`src/rtl/if_stage_pkg.sv`:
```
// Shared definitions for the instruction-fetch stage: IF state encoding,
// boot / exception vectors shared with CP0, and small address helpers.
package if_stage_pkg;

   typedef enum logic [1:0] {
      ST_REQ  = 2'd0,   // presenting (or about to present) a fetch address
      ST_WAIT = 2'd1,   // address accepted, waiting for read data
      ST_HOLD = 2'd2    // one instruction buffered and offered to ID
   } if_state_t;

   localparam logic [31:0] IF_RESET_PC   = 32'hBFC0_0000;
   localparam logic [31:0] EXC_VEC_BOOT  = 32'hBFC0_0380;
   localparam logic [31:0] EXC_VEC_NORM  = 32'h8000_0180;

   // A fetch address is legal only when word aligned.
   function automatic logic pc_aligned(input logic [31:0] pc);
      return (pc[1:0] == 2'b00);
   endfunction

endpackage

```
`src/rtl/if_stage.sv`:
```
// Instruction-fetch stage: owns the PC, drives the SRAM-like instruction
// bus, buffers one fetched instruction for ID, and handles branch delay
// slots and exception/eret flushes (including discarding a stale response).
module if_stage
   import if_stage_pkg::*;
#(
   parameter logic [31:0] RESET_PC = IF_RESET_PC
) (
   input  logic        clk,
   input  logic        resetn,
   input  logic        if_id_stall,
   input  logic        exc_oc,
   input  logic [31:0] exc_pc,
   input  logic        br_taken,
   input  logic [31:0] br_target,
   output logic        inst_req,
   output logic [31:0] inst_addr,
   input  logic        inst_addr_ok,
   input  logic        inst_data_ok,
   input  logic [31:0] inst_rdata,
   output logic        if_valid,
   output logic [31:0] if_pc,
   output logic [31:0] if_inst,
   output logic        if_adel
);

   if_state_t   state_r,      state_nxt_s;
   logic [31:0] pc_r,         pc_nxt_s;
   logic        drop,         drop_nxt_s;
   logic        br_pend,      br_pend_nxt_s;
   logic [31:0] br_tgt_q,     br_tgt_nxt_s;
   logic [31:0] req_addr_q,   req_addr_nxt_s;
   logic        inst_req_r,   inst_req_nxt_s;
   logic        if_valid_r,   if_valid_nxt_s;
   logic [31:0] if_pc_r,      if_pc_nxt_s;
   logic [31:0] if_inst_r,    if_inst_nxt_s;
   logic        if_adel_r,    if_adel_nxt_s;

   logic        fire_s;
   logic        br_acc_s;
   logic        addr_hs_s;
   logic [31:0] npc_s;

   assign inst_req  = inst_req_r;
   assign inst_addr = req_addr_q;
   assign if_valid  = if_valid_r;
   assign if_pc     = if_pc_r;
   assign if_inst   = if_inst_r;
   assign if_adel   = if_adel_r;

   // Next-state and next-output logic for the fetch FSM and its buffer.
   always_comb begin
      state_nxt_s    = state_r;
      pc_nxt_s       = pc_r;
      drop_nxt_s     = drop;
      br_pend_nxt_s  = br_pend;
      br_tgt_nxt_s   = br_tgt_q;
      req_addr_nxt_s = req_addr_q;
      inst_req_nxt_s = inst_req_r;
      if_valid_nxt_s = if_valid_r;
      if_pc_nxt_s    = if_pc_r;
      if_inst_nxt_s  = if_inst_r;
      if_adel_nxt_s  = if_adel_r;

      fire_s    = if_valid_r && !if_id_stall;
      br_acc_s  = br_taken && !if_id_stall && !exc_oc;
      addr_hs_s = inst_req_r && inst_addr_ok;
      // A branch accepted in the delay slot's own fire cycle wins over a pending one.
      if (br_acc_s) begin
         npc_s = br_target;
      end else if (br_pend) begin
         npc_s = br_tgt_q;
      end else begin
         npc_s = pc_r + 32'd4;
      end

      if (exc_oc) begin
         // Flush: redirect, forget any pending branch, kill what is in flight.
         pc_nxt_s      = exc_pc;
         br_pend_nxt_s = 1'b0;
         case (state_r)
            ST_REQ: begin
               if (inst_req_r) begin
                  // The outstanding address must still complete; its data is discarded.
                  drop_nxt_s = 1'b1;
                  if (addr_hs_s) begin
                     state_nxt_s    = ST_WAIT;
                     inst_req_nxt_s = 1'b0;
                  end else begin
                     state_nxt_s    = ST_REQ;
                  end
               end else begin
                  state_nxt_s = ST_REQ;
               end
            end
            ST_WAIT: begin
               if (inst_data_ok) begin
                  drop_nxt_s     = 1'b0;
                  state_nxt_s    = ST_REQ;
                  inst_req_nxt_s = pc_aligned(exc_pc);
                  req_addr_nxt_s = exc_pc;
               end else begin
                  drop_nxt_s     = 1'b1;
               end
            end
            ST_HOLD: begin
               state_nxt_s    = ST_REQ;
               if_valid_nxt_s = 1'b0;
               inst_req_nxt_s = pc_aligned(exc_pc);
               req_addr_nxt_s = exc_pc;
            end
            default: begin
               state_nxt_s    = ST_REQ;
               inst_req_nxt_s = 1'b0;
               if_valid_nxt_s = 1'b0;
            end
         endcase
      end else begin
         // Branch seen before its delay slot fires: remember the target.
         if (br_acc_s && !fire_s) begin
            br_pend_nxt_s = 1'b1;
            br_tgt_nxt_s  = br_target;
         end else begin
            br_tgt_nxt_s  = br_tgt_q;
         end
         case (state_r)
            ST_REQ: begin
               if (inst_req_r) begin
                  if (addr_hs_s) begin
                     state_nxt_s    = ST_WAIT;
                     inst_req_nxt_s = 1'b0;
                  end else begin
                     state_nxt_s    = ST_REQ;
                  end
               end else if (!pc_aligned(pc_r)) begin
                  // Misaligned PC: no bus cycle, deliver an AdEL marker instead.
                  state_nxt_s    = ST_HOLD;
                  if_valid_nxt_s = 1'b1;
                  if_pc_nxt_s    = pc_r;
                  if_inst_nxt_s  = 32'h0000_0000;
                  if_adel_nxt_s  = 1'b1;
               end else begin
                  inst_req_nxt_s = 1'b1;
                  req_addr_nxt_s = pc_r;
               end
            end
            ST_WAIT: begin
               if (inst_data_ok) begin
                  if (drop) begin
                     drop_nxt_s     = 1'b0;
                     state_nxt_s    = ST_REQ;
                     inst_req_nxt_s = pc_aligned(pc_r);
                     req_addr_nxt_s = pc_r;
                  end else begin
                     state_nxt_s    = ST_HOLD;
                     if_valid_nxt_s = 1'b1;
                     if_pc_nxt_s    = pc_r;
                     if_inst_nxt_s  = inst_rdata;
                     if_adel_nxt_s  = 1'b0;
                  end
               end else begin
                  state_nxt_s = ST_WAIT;
               end
            end
            ST_HOLD: begin
               if (fire_s) begin
                  pc_nxt_s       = npc_s;
                  br_pend_nxt_s  = 1'b0;
                  state_nxt_s    = ST_REQ;
                  if_valid_nxt_s = 1'b0;
                  inst_req_nxt_s = pc_aligned(npc_s);
                  req_addr_nxt_s = npc_s;
               end else begin
                  state_nxt_s    = ST_HOLD;
               end
            end
            default: begin
               state_nxt_s    = ST_REQ;
               inst_req_nxt_s = 1'b0;
               if_valid_nxt_s = 1'b0;
            end
         endcase
      end
   end

   // State, PC, bus request and output buffer registers with synchronous reset.
   always_ff @(posedge clk) begin
      if (!resetn) begin
         state_r    <= ST_REQ;
         pc_r       <= RESET_PC;
         drop       <= 1'b0;
         br_pend    <= 1'b0;
         br_tgt_q   <= 32'h0000_0000;
         req_addr_q <= RESET_PC;
         inst_req_r <= 1'b0;
         if_valid_r <= 1'b0;
         if_pc_r    <= 32'h0000_0000;
         if_inst_r  <= 32'h0000_0000;
         if_adel_r  <= 1'b0;
      end else begin
         state_r    <= state_nxt_s;
         pc_r       <= pc_nxt_s;
         drop       <= drop_nxt_s;
         br_pend    <= br_pend_nxt_s;
         br_tgt_q   <= br_tgt_nxt_s;
         req_addr_q <= req_addr_nxt_s;
         inst_req_r <= inst_req_nxt_s;
         if_valid_r <= if_valid_nxt_s;
         if_pc_r    <= if_pc_nxt_s;
         if_inst_r  <= if_inst_nxt_s;
         if_adel_r  <= if_adel_nxt_s;
      end
   end

endmodule

```
`config.mk`:
```
export PLATFORM = ihp-sg13g2
export DESIGN_NAME = if_stage
export DESIGN_NICKNAME = d
export VERILOG_FILES = /design/src/rtl/if_stage_pkg.sv /design/src/rtl/if_stage.sv
export SDC_FILE = /design/constraint.sdc
export NUM_CORES = 1
export LEC_CHECK = 0
export BUFFER_PORTS_ARGS = -buffer_cell sg13g2_buf_4
export CAP_MARGIN = 0
export CELL_PAD_IN_SITES_DETAIL_PLACEMENT = 0
export CELL_PAD_IN_SITES_GLOBAL_PLACEMENT = 1
export CORE_MARGIN = 22
export CORE_UTILIZATION = 40
export CTS_CLUSTER_DIAMETER = 100
export DETAILED_ROUTE_END_ITERATION = 6
export GPL_TIMING_DRIVEN = 1
export HOLD_SLACK_MARGIN = 0.03
export PLACE_DENSITY = 0.77
export SLEW_MARGIN = 20
export SYNTH_ARGS = -nofsm -noshare
export SYNTH_HDL_FRONTEND = slang
export SYNTH_SLANG_ARGS = --single-unit
```
`constraint.sdc`:
```
create_clock -name clk -period 2.25 [get_ports clk]
set_input_delay 0.45 -clock clk [delete_from_list [all_inputs] [get_ports clk]]
set_output_delay 0.45 -clock clk [all_outputs]
set_load 0.005 [all_outputs]
```
# == Word-level counts from Yosys, hierarchy flattened ==
# Cells that the tools add are included.
# W data, S select, Z words.
# op_classes
eq_ne,18
n_bitwise,2
addsub,1
reduce_logical,28
muxes,65
# ops
operator,n
$mux W32,19
$pmux W32 S2,3
$pmux W32 S3,1
$add A32 B3 Y32 const B,1
$mux W1,28
$ne A3 B3 Y1 const B,9
$mux W2,7
$reduce_and A6 Y1,2
$ne A2 B2 Y1 const B,5
$reduce_bool A2 Y1,5
$pmux W1 S3,3
$logic_not A2 Y1,4
$reduce_and A7 Y1,1
$pmux W2 S3,1
$reduce_and A2 Y1,3
$logic_and A1 B1 Y1,5
$ne A4 B4 Y1 const B,1
$pmux W1 S2,2
$pmux W2 S2,1
$reduce_and A4 Y1,1
$reduce_or A2 Y1,2
$logic_not A1 Y1,3
$ne A3 B1 Y1 const B,1
$reduce_and A3 Y1,1
4 further kinds,5
# word_totals
regBits,167
out_inout_bits,99
in_bits,103
word_cells,125

# == Logic depth before layout (Yosys ltp) ==
# Gate-level depths: netlist of the first run.
# depth
word_depth,8
depth_mapped,11

# == Worst setup path after synthesis of the first run ==
# Ideal clock, no wire load.
# synth_timing
path_kind,in2reg
from,in exc_oc
to,reg req_addr_q[17] (netlist: inst_addr[17])
path_slack_ns,0.802
required_time_ns,2.131
path_buffers,3
stages,9
arrival_ns,1.329
path_cell_list,buf_4 nor3_2 nand2_2 and2_1 buf_2 nor2_1 buf_4 mux2_1 a21o_1
# synth_via
elab_chain_len,6
# synth_lines
item,line,rtl
from (decl),if_stage.sv:12,"input logic exc_oc,"
$logic_not A1 Y1,if_stage.sv:66,br_acc_s = br_taken && !if_id_stall && !exc_oc;
$logic_and A1 B1 Y1,if_stage.sv:66,
$mux W32,if_stage.sv:69,if (br_acc_s) begin
$mux W32,if_stage.sv:166,if (fire_s) begin
$pmux W32 S3,if_stage.sv:126,case (state_r)
$mux W32,if_stage.sv:77,if (exc_oc) begin
to (signal assigned),if_stage.sv:206,req_addr_q <= req_addr_nxt_s;
to (decl),if_stage.sv:32,"logic [31:0] req_addr_q, req_addr_nxt_s;"
# Parallel ways exist; a longest one is shown, timed or not. The select of a mux whose other input is x is not followed.
# A chain may end at the register's enable or synchronous reset.

# == Worst setup path in the final report of the first run ==
# layout_timing
from,reg pc_r[7]
to,reg pc_r[27]
# layout_via
elab_chain_len,6
# layout_lines
item,line,rtl
from (decl),if_stage.sv:28,"logic [31:0] pc_r, pc_nxt_s;"
from (signal assigned),if_stage.sv:202,pc_r <= pc_nxt_s;
$add A32 B3 Y32,if_stage.sv:74,npc_s = pc_r + 32'd4;
$mux W32,if_stage.sv:71,end else if (br_pend) begin
$mux W32,if_stage.sv:69,
$mux W32,if_stage.sv:166,
$mux W32,if_stage.sv:126,
$mux W32,if_stage.sv:77,
# Every way passes these cells. The select of a mux whose other input is x is not followed.

==> impl_metrics.yaml, run 1 <==
outcome:
  status: "finished, violations left"
  failed_checks: "max-fanout violations"
route:
  avgViaCountPerCell: 6.05
  num_vias: 9978
  ant_nets: 0
  wire_per_inst_um: 32.0
  drcViolationCount: 0
  wl_um: 52800
  first_pass_iters: 5
  drt_iter0_markers: 612
floorplanning:
  initial_utilization: 0.405
  dieArea_um2: 66600
  fp-row-count: 56
  ioPinCount: 202
  die_width_um: 258
  core_um2: 45200
  tapCellCount: 0
  die_y_um: 258
timing:
  rsz0062_at_grt: "no"
  hold_violations: 0
  fin_setup_tns_ps: 0
  worst_slack_ps: 409
  fin_crit_sh: 0.818
  drv_slew: 0
  fin_skew_ps: 7.71
  finalSetupViolCount: 0
  slew-limit-headroom: 0.830
  worstMarginPinSlew_ps: 426
  fin_crit_ps: 1840
  hold_ws_ps: 254
  drv_fanout: 1
  fmax_mhz: 543
placed_design:
  io_buffers: 201
  place_ws_ps: 397
  place.gp.congestion: 0.573
  dp_hpwl_um: 43400
  placed_area_um2: 22200
synthesis:
  yosysSeqAreaShare: 0.447
  ys.flop_type: "dfrbpq_1"
  yosysTopAreaCell: "dfrbpq_1"
  synth_cell_types: 40
  yosysWarningCount: 1
  synth_seq_cells: 167
  synth_top_area_share: 0.447
  netlist_area_um2: 18300
  syn_inst: 1196
  synth_area_leaders: "dfrbpq_1 45%, a21oi_1 7.9%, o21ai_1 6.7%"
  syn_area_per_cell_um2: 15.3
clock_tree:
  cts_buffers: 49
  ctsHoldBuffers: 0
  cts_htree_levels: 5
  cts-root-buf: "buf_8"
  cts_resized: 0
  postCtsSetupBuffers: 0
  clk_pin_slew_ps: 30
  clock_path_buffers: 3
  insertion_delay_ps: 380
  cts_tree: "built"
  clock-sinks: 167
power:
  power-per-cell-area_nw_per_um2: 366
  peakVddDrop_uv: 13600
  cellLeakagePower_uw: 1.47
layout:
  nets: 1746
  seqCellArea_um2: 8180
  final_area_um2: 23800
  final_core_util: 0.526
  n_antenna_cell: 0
  area_growth_syn_to_layout_pct: 29.8
  multi_input_area_um2: 8580
  drive_gt1_frac: 0.169
  fill_cells: 2635
global_routing:
  antenna_found_initial: 0
  grt_max_degree: 17
  grt-ovfl-total: 0
  track_usage: 0.105
  grt_pass1_vias: 10605
  grt_first_pass_wirelength_um: 77900
hold_path:
  hold_class: "in -> reg"
job:
  maxCapViolations: 0
setup_path:
  cp.arrival_ps: 2100
  start_kind: "flop"
  crit_fanout: 7
  endpoint_kind: "flop"
  cp.required_ps: 2510
  worstSetupPathType: "reg -> reg"
-- metrics by stage --
stage                     std cells  total power, µW
final                          1648             8690
after global routing           1648             8990
after CTS                      1648             8710
after detailed placement       1592             5570
after global placement         1592             5560
after floorplan                1362             5040
-- report_power, final --
group          internal [µW]  switching [µW]  total, µW
Clock                   2120            1030       3150
Sequential              4260             118       4380
Combinational            516             652       1170
-- synth_stat cells (2+ instances only) --
cell type and number:
and4_1 9, nand3_1 45, nor3_2 4, or3_1 6, buf_4 23, and2_1 36, dfrbpq_1 167, nor2_2 2
xnor2_1 12, nand2_1 139, a21oi_1 159, nor2b_1 16, xor2_1 6, nand3b_1 4, nand2_2 4, a21oi_2 2
mux2_1 39, a22oi_1 13, buf_8 10, or2_1 16, nor3_1 25, nor2_1 54, nor4_2 3, buf_2 40
buf_1 60, inv_1 22, o21ai_1 135, nand2b_1 23, a221oi_1 30, nor4_1 8, a21o_1 15, and3_1 9
nand4_1 53
-- path summary, 6_finish.rpt --
path | start | end | slack [ps] | cells after the start
max | pc_r[7] | pc_r[27] | 410 | 7
max reg2reg | pc_r[7] | pc_r[27] | 410 | 7
min reg2reg | inst_addr[15] | inst_addr[15] | 290 | 2
min | resetn | if_pc[30] | 250 | 2
-- cell usage in the layout (no fill, tap or decap), types with 23 or more instances in the layout --
master	count
and2_1	36
buf_4	203
nand3_1	45
tiehi	167
nand4_1	53
nor3_1	25
dfrbpq_1	167
a21oi_1	159
a221oi_1	30
inv_1	29
nand2_1	139
o21ai_1	135
nand2b_1	23
buf_8	33
nor2_1	54
buf_1	153
mux2_1	39
-- logic make-up after synthesis --
family | share of synthesized area
flip-flops | 0.447
multiplexers | 0.0397
XOR/XNOR | 0.0143
AND/OR/NAND/NOR | 0.225
buffers and inverters | 0.0849
other | 0.000396
AO/OA/AOI/OAI | 0.189
-- state kept, by name, summed over array words and instances, names as in the netlist --
name,count
br_tgt_q,32
if_inst,32
if_pc,32
inst_addr,32
pc_r,32
state_r,2
br_pend,1
drop,1
if_adel,1
if_valid,1
inst_req,1
-- worst max-delay path, stage by stage (launching register included) --
cell      delay (ps)
dfrbpq_1         180
buf_1            200
nand4_1          350
nor2_2           270
nand4_1          340
o21ai_1          170
a221oi_1         110
nand2b_1         100
-- layer usage --
layer / share of wire / track usage / routed length [µm]
Metal3: 0.49 / 0.183 / 25600
Metal4: 0.022 / 0.00146 / 1170
Metal5: 0.0013 / 0 / 68
Metal2: 0.49 / 0.240 / 25900
-- layout make-up --
| cell class | count | share of cell area |
|---|---|---|
| multi-input combinational | 870 | 0.361 |
| sequential | 167 | 0.344 |
| timing repair buffer | 365 | 0.174 |
| clock buffer | 49 | 0.0633 |
| tie | 167 | 0.0510 |
| inverter | 23 | 0.00534 |
| clock inverter | 7 | 0.00160 |
Power figures use the tool's default switching activity.
==> run 2: changes to the inputs <==
--- a/config.mk
+++ b/config.mk
@@ -15,7 +15,7 @@
 export DETAILED_ROUTE_END_ITERATION = 6
 export GPL_TIMING_DRIVEN = 1
 export HOLD_SLACK_MARGIN = 0.03
-export PLACE_DENSITY = 0.77
+export PLACE_DENSITY = 0.8
 export SLEW_MARGIN = 20
 export SYNTH_ARGS = -nofsm -noshare
 export SYNTH_HDL_FRONTEND = slang
==> constraint.sdc (replaced) <==
create_clock -name clk -period 1.5 [get_ports clk]
set_input_delay 0.3 -clock clk [delete_from_list [all_inputs] [get_ports clk]]
set_output_delay 0.3 -clock clk [all_outputs]
set_load 0.005 [all_outputs]
==> impl_metrics.yaml, run 2 (synthesis gave the netlist of run 1 again) <==
setup_path:
  cp.arrival_ps: 1660
  start_kind: "flop"
  cp_cell_sequence: "and4_1 > buf_1 > nand2_2 > buf_1 > nor4_1 > a21o_1 > o21ai_1 > a21oi_1"
  cp.required_ps: 1710
  crit_fanout: 5
  slowest_stage: "and4_1"
  r2r_slack_ps: 50
  endpoint_kind: "flop"
  slowest_delay_ps: 210
  critPathMostFrequentCell: "buf_1"
  worstSetupPathType: "reg -> reg"
route:
  avgViaCountPerCell: 5.96
  ant_nets: 0
  wire_per_inst_um: 30.8
  drt_iter0_markers: 676
  num_vias: 10412
  drcViolationCount: 0
  wl_um: 53700
  first_pass_iters: 5
layout:
  n_antenna_cell: 0
  layout.cells.non_filler: 1747
  final_common_cell: "buf_4"
  fill_cells: 2585
  nets: 1845
  layout_common_cells: "211 x buf_4, 199 x buf_1, 167 x tiehi"
  drive_gt1_frac: 0.198
  area_growth_syn_to_layout_pct: 35.9
timing:
  rsz0062_at_grt: "yes"
  slew-limit-headroom: 0.833
  fmax_mhz: 690
  fin_skew_ps: 8.01
  fin_crit_sh: 0.966
  worst_slack_ps: 50.5
  hold_violations: 0
  drv_slew: 0
  finalSetupViolCount: 0
  hold_ws_ps: 101
  worstMarginPinSlew_ps: 419
  drv_fanout: 1
  fin_setup_tns_ps: 0
  fin_crit_ps: 1450
clock_tree:
  ctsHoldBuffers: 0
  clk_pin_slew_ps: 30
  cts_buffers: 49
  cts-root-buf: "buf_8"
  cts_htree_levels: 5
  cts_tree: "built"
  insertion_delay_ps: 380
  clock_path_buffers: 3
  clock-sinks: 167
power:
  cellLeakagePower_uw: 1.42
  power-per-cell-area_nw_per_um2: 532
  p_total_uw: 13200
  peakVddDrop_uv: 11700
outcome:
  status: "finished, violations left"
  failed_checks: "max-fanout violations"
floorplanning:
  fp-row-count: 56
  die_y_um: 258
  die_width_um: 258
  core_um2: 45200
  ioPinCount: 202
  dieArea_um2: 66600
  initial_utilization: 0.405
  tapCellCount: 0
global_routing:
  grt-ovfl-total: 0
  grt_pass1_vias: 10731
  grt_first_pass_wirelength_um: 79100
  antenna_found_initial: 0
  grt_max_degree: 17
  track_usage: 0.106
placed_design:
  place.gp.congestion: 0.565
  dp_hpwl_um: 44600
  io_buffers: 201
  place_ws_ps: -45.9
  dp_cells: 1686
job:
  maxCapViolations: 0
hold_path:
  hold_class: "in -> reg"
-- run 2: cell count changes in the layout (fill, tap and decap cells not counted), moves of 4 or more --
cell,delta
buf_1,+46
buf_2,+31
buf_4,+8
buf_8,+14
dfrbpq_1,-4
dfrbpq_2,+4
-- run 2: where the power goes --
part	total [µW]	internal, µW	switching (µW)
logic	1980	913	1070
clock network	4730	3180	1550
registers	6530	6390	133
total	13200	10500	2750
-- run 2: critical path: cells and delay by family, from the launching register on --
kind            cells  cell delay [ps]
compound gates      3              350
buf+inv             2              240
flops               1              200
simple gates        3              480
-- run 2: layout make-up --
cell class                 instances  area (µm²)  share of cell area
tie                              167        1210              0.0487
multi-input combinational        870        8620               0.346
clock inverter                     7        38.1             0.00153
clock buffer                      49        1500              0.0604
timing repair buffer             464        5200               0.209
inverter                          23         129             0.00517
sequential                       167        8190               0.329
-- run 2: path summary, 6_finish.rpt --
path / end / from / cells past startpoint
max: pc_r[19] / pc_r[9] / 8
min reg2reg: if_inst[6] / if_inst[6] / 2
max reg2reg: pc_r[19] / pc_r[9] / 8
min: br_tgt_q[4] / br_target[4] / 3
-- run 2: what timing repair did --
| action | in CTS | in global routing |
|---|---|---|
| setup endpoints to repair | 5 | 42 |
| pin swaps | 4 | 9 |
| gates resized for setup | 2 | 21 |
| setup buffers | 2 | 4 |
-- run 2: metal layers --
metal / wire, µm / track usage
Metal5: 60 / 0
Metal4: 2500 / 0.00378
Metal3: 25600 / 0.182
Metal2: 25600 / 0.247
-- run 2: per-stage QoR --
step | util | area, µm²
final | 0.551 | 24900
after global routing | 0.551 | 24900
after CTS | 0.548 | 24800
after detailed placement | 0.514 | 23200
after global placement | 0.514 | 23200
after floorplan | - | 19500
==> run 3: changes to the inputs <==
--- a/config.mk
+++ b/config.mk
@@ -5,6 +5,7 @@
 export SDC_FILE = /design/constraint.sdc
 export NUM_CORES = 1
 export LEC_CHECK = 0
+export ABC_CLOCK_PERIOD_IN_PS = 1500
 export BUFFER_PORTS_ARGS = -buffer_cell sg13g2_buf_4
 export CAP_MARGIN = 0
 export CELL_PAD_IN_SITES_DETAIL_PLACEMENT = 0
@@ -15,7 +16,7 @@
 export DETAILED_ROUTE_END_ITERATION = 6
 export GPL_TIMING_DRIVEN = 1
 export HOLD_SLACK_MARGIN = 0.03
-export PLACE_DENSITY = 0.8
+export PLACE_DENSITY_LB_ADDON = 0.1
 export SLEW_MARGIN = 20
 export SYNTH_ARGS = -nofsm -noshare
 export SYNTH_HDL_FRONTEND = slang
==> impl_metrics.yaml, run 3 (synthesis gave the netlist of run 1 again) <==
outcome:
  status: "finished, violations left"
  failed_checks: "max-fanout violations"
clock_tree:
  insertion_delay_ps: 370
  ctsHoldBuffers: 0
  cts_htree_levels: 5
  cts_buffers: 49
  clock_path_buffers: 3
  clock-sinks: 167
  clk_pin_slew_ps: 30
  cts-root-buf: "buf_8"
  cts_tree: "built"
route:
  wl_um: 54200
  first_pass_iters: 4
  wire_per_inst_um: 30.9
  drcViolationCount: 0
  wl_metal3_um: 26700
  num_vias: 10434
  avgViaCountPerCell: 5.94
  wl_metal4_um: 2100
  drt_iter0_markers: 614
  wl_metal2_um: 25400
  ant_nets: 0
global_routing:
  grt_first_pass_wirelength_um: 79200
  grt_pass1_vias: 10816
  track_usage: 0.107
  grt_max_degree: 17
  grt-ovfl-total: 0
  antenna_found_initial: 0
floorplanning:
  tapCellCount: 0
  die_y_um: 258
  core_um2: 45200
  initial_utilization: 0.405
  fp-row-count: 56
  die_width_um: 258
  dieArea_um2: 66600
  ioPinCount: 202
layout:
  n_antenna_cell: 0
  nets: 1856
  final_common_cell: "buf_4"
  layout_common_cells: "217 x buf_4, 188 x buf_1, 167 x tiehi"
  drive_gt1_frac: 0.208
  fill_cells: 2585
  final_area_um2: 25100
  area_growth_syn_to_layout_pct: 37.0
placed_design:
  io_buffers: 201
  place.gp.congestion: 0.548
  dp_hpwl_um: 44300
  placed_area_um2: 23400
setup_path:
  r2r_start: "pc_r[5]"
  reg2reg_to: "pc_r[27]"
  crit_fanout: 8
  worstSetupPathType: "reg -> reg"
  cp.required_ps: 1760
  cp.arrival_ps: 1690
  start_kind: "flop"
  ff2ff_path_depth: 8
  r2r_slack_ps: 60
  endpoint_kind: "flop"
power:
  combPwrFrac: 0.151
  power-per-cell-area_nw_per_um2: 529
  cellLeakagePower_uw: 1.41
  p_seq_frac: 0.492
  clock_power_share: 0.356
  swShare: 0.209
  peakVddDrop_uv: 39000
  power.switching_uw: 2770
  p_int_uw: 10500
timing:
  fin_skew_ps: 7.40
  finalSetupViolCount: 0
  hold_ws_ps: 104
  hold_violations: 0
  drv_fanout: 1
  worstMarginPinSlew_ps: 333
  fin_crit_sh: 0.958
  rsz0062_at_grt: "yes"
  slew-limit-headroom: 0.867
  fmax_mhz: 696
  drv_slew: 0
  fin_crit_ps: 1440
hold_path:
  min_from: "br_target[9]"
  hold_class: "in -> reg"
  holdPathEnd: "br_tgt_q[9]"
  hold_depth: 3
job:
  maxCapViolations: 0
## run 3: changes by cell type in the layout (fill, tap and decap cells not counted), sizes merged
cell  before  now
buf      513  524
## run 3: worst max-delay path, cell delays in order (launching register included)
cell      delay [ps]
dfrbpq_2         200
and4_1           210
buf_1             90
nand4_1          160
buf_2            160
o21ai_1          160
o21ai_1          100
a221oi_1         150
nand2b_1          90
## run 3: area by class of cell
| class | count | area, µm² | area share |
|---|---|---|---|
| Multi-Input combinational cell | 870 | 8610 | 0.343 |
| Tie cell | 167 | 1210 | 0.0483 |
| Clock inverter | 7 | 38.1 | 0.00152 |
| Sequential cell | 167 | 8190 | 0.326 |
| Clock buffer | 49 | 1500 | 0.0599 |
| Timing Repair Buffer | 475 | 5430 | 0.216 |
| Inverter | 23 | 127 | 0.00506 |
## run 3: what timing repair did
item | 4_1_cts | 5_1_grt
setup buffers | 0 | 9
endpoints found under the hold margin | 0 | 0
setup endpoints to repair | 1 | 53
pin swaps | 0 | 20
gates cloned | 0 | 0
gates resized for setup | 1 | 23
## run 3: metal layers
| metal | share of wire | vias to the layer above | track usage |
|---|---|---|---|
| Metal4 | 0.039 | 4 | 0.00212 |
| Metal5 | 0.0011 | - | 0 |
| Metal2 | 0.47 | 4817 | 0.243 |
| Metal1 | - | 5312 | - |
| Metal3 | 0.49 | 301 | 0.189 |
## run 3: stage by stage
stage,util,setup WS [ps],std cells,power (µW),setup TNS (ps)
global placement,0.518,-42.1,1693,8570,-76.4
finish,0.555,63.3,1758,13300,0
CTS,0.552,14.0,1749,13300,0
floorplan,-,152,1362,7560,0
global route,0.555,-28.8,1758,13700,-99.0
detailed placement,0.518,-19.6,1693,8570,-50.3
## run 3: power by group through the flow
stage | clock network [µW] | logic (µW) | registers, µW
2_1_floorplan | 0 | 1030 | 6530
3_3_place_gp | 0 | 1980 | 6590
3_5_place_dp | 0 | 1980 | 6590
4_1_cts | 4790 | 1990 | 6540
5_1_grt | 4980 | 2190 | 6570
6_report | 4740 | 2010 | 6540
## run 3: how the worst max path moves through the flow
| stage | start | to | slack [ps] |
|---|---|---|---|
| 2_1_floorplan | pc_r[7] | inst_addr[30] | 150 |
| 3_3_place_gp | exc_oc | inst_addr[11] | -40 |
| 3_5_place_dp | br_taken | pc_r[2] | -20 |
| 4_1_cts | pc_r[4] | pc_r[9] | 10 |
| 5_1_grt | pc_r[4] | pc_r[27] | -30 |
| 6_report | pc_r[5] | pc_r[27] | 60 |
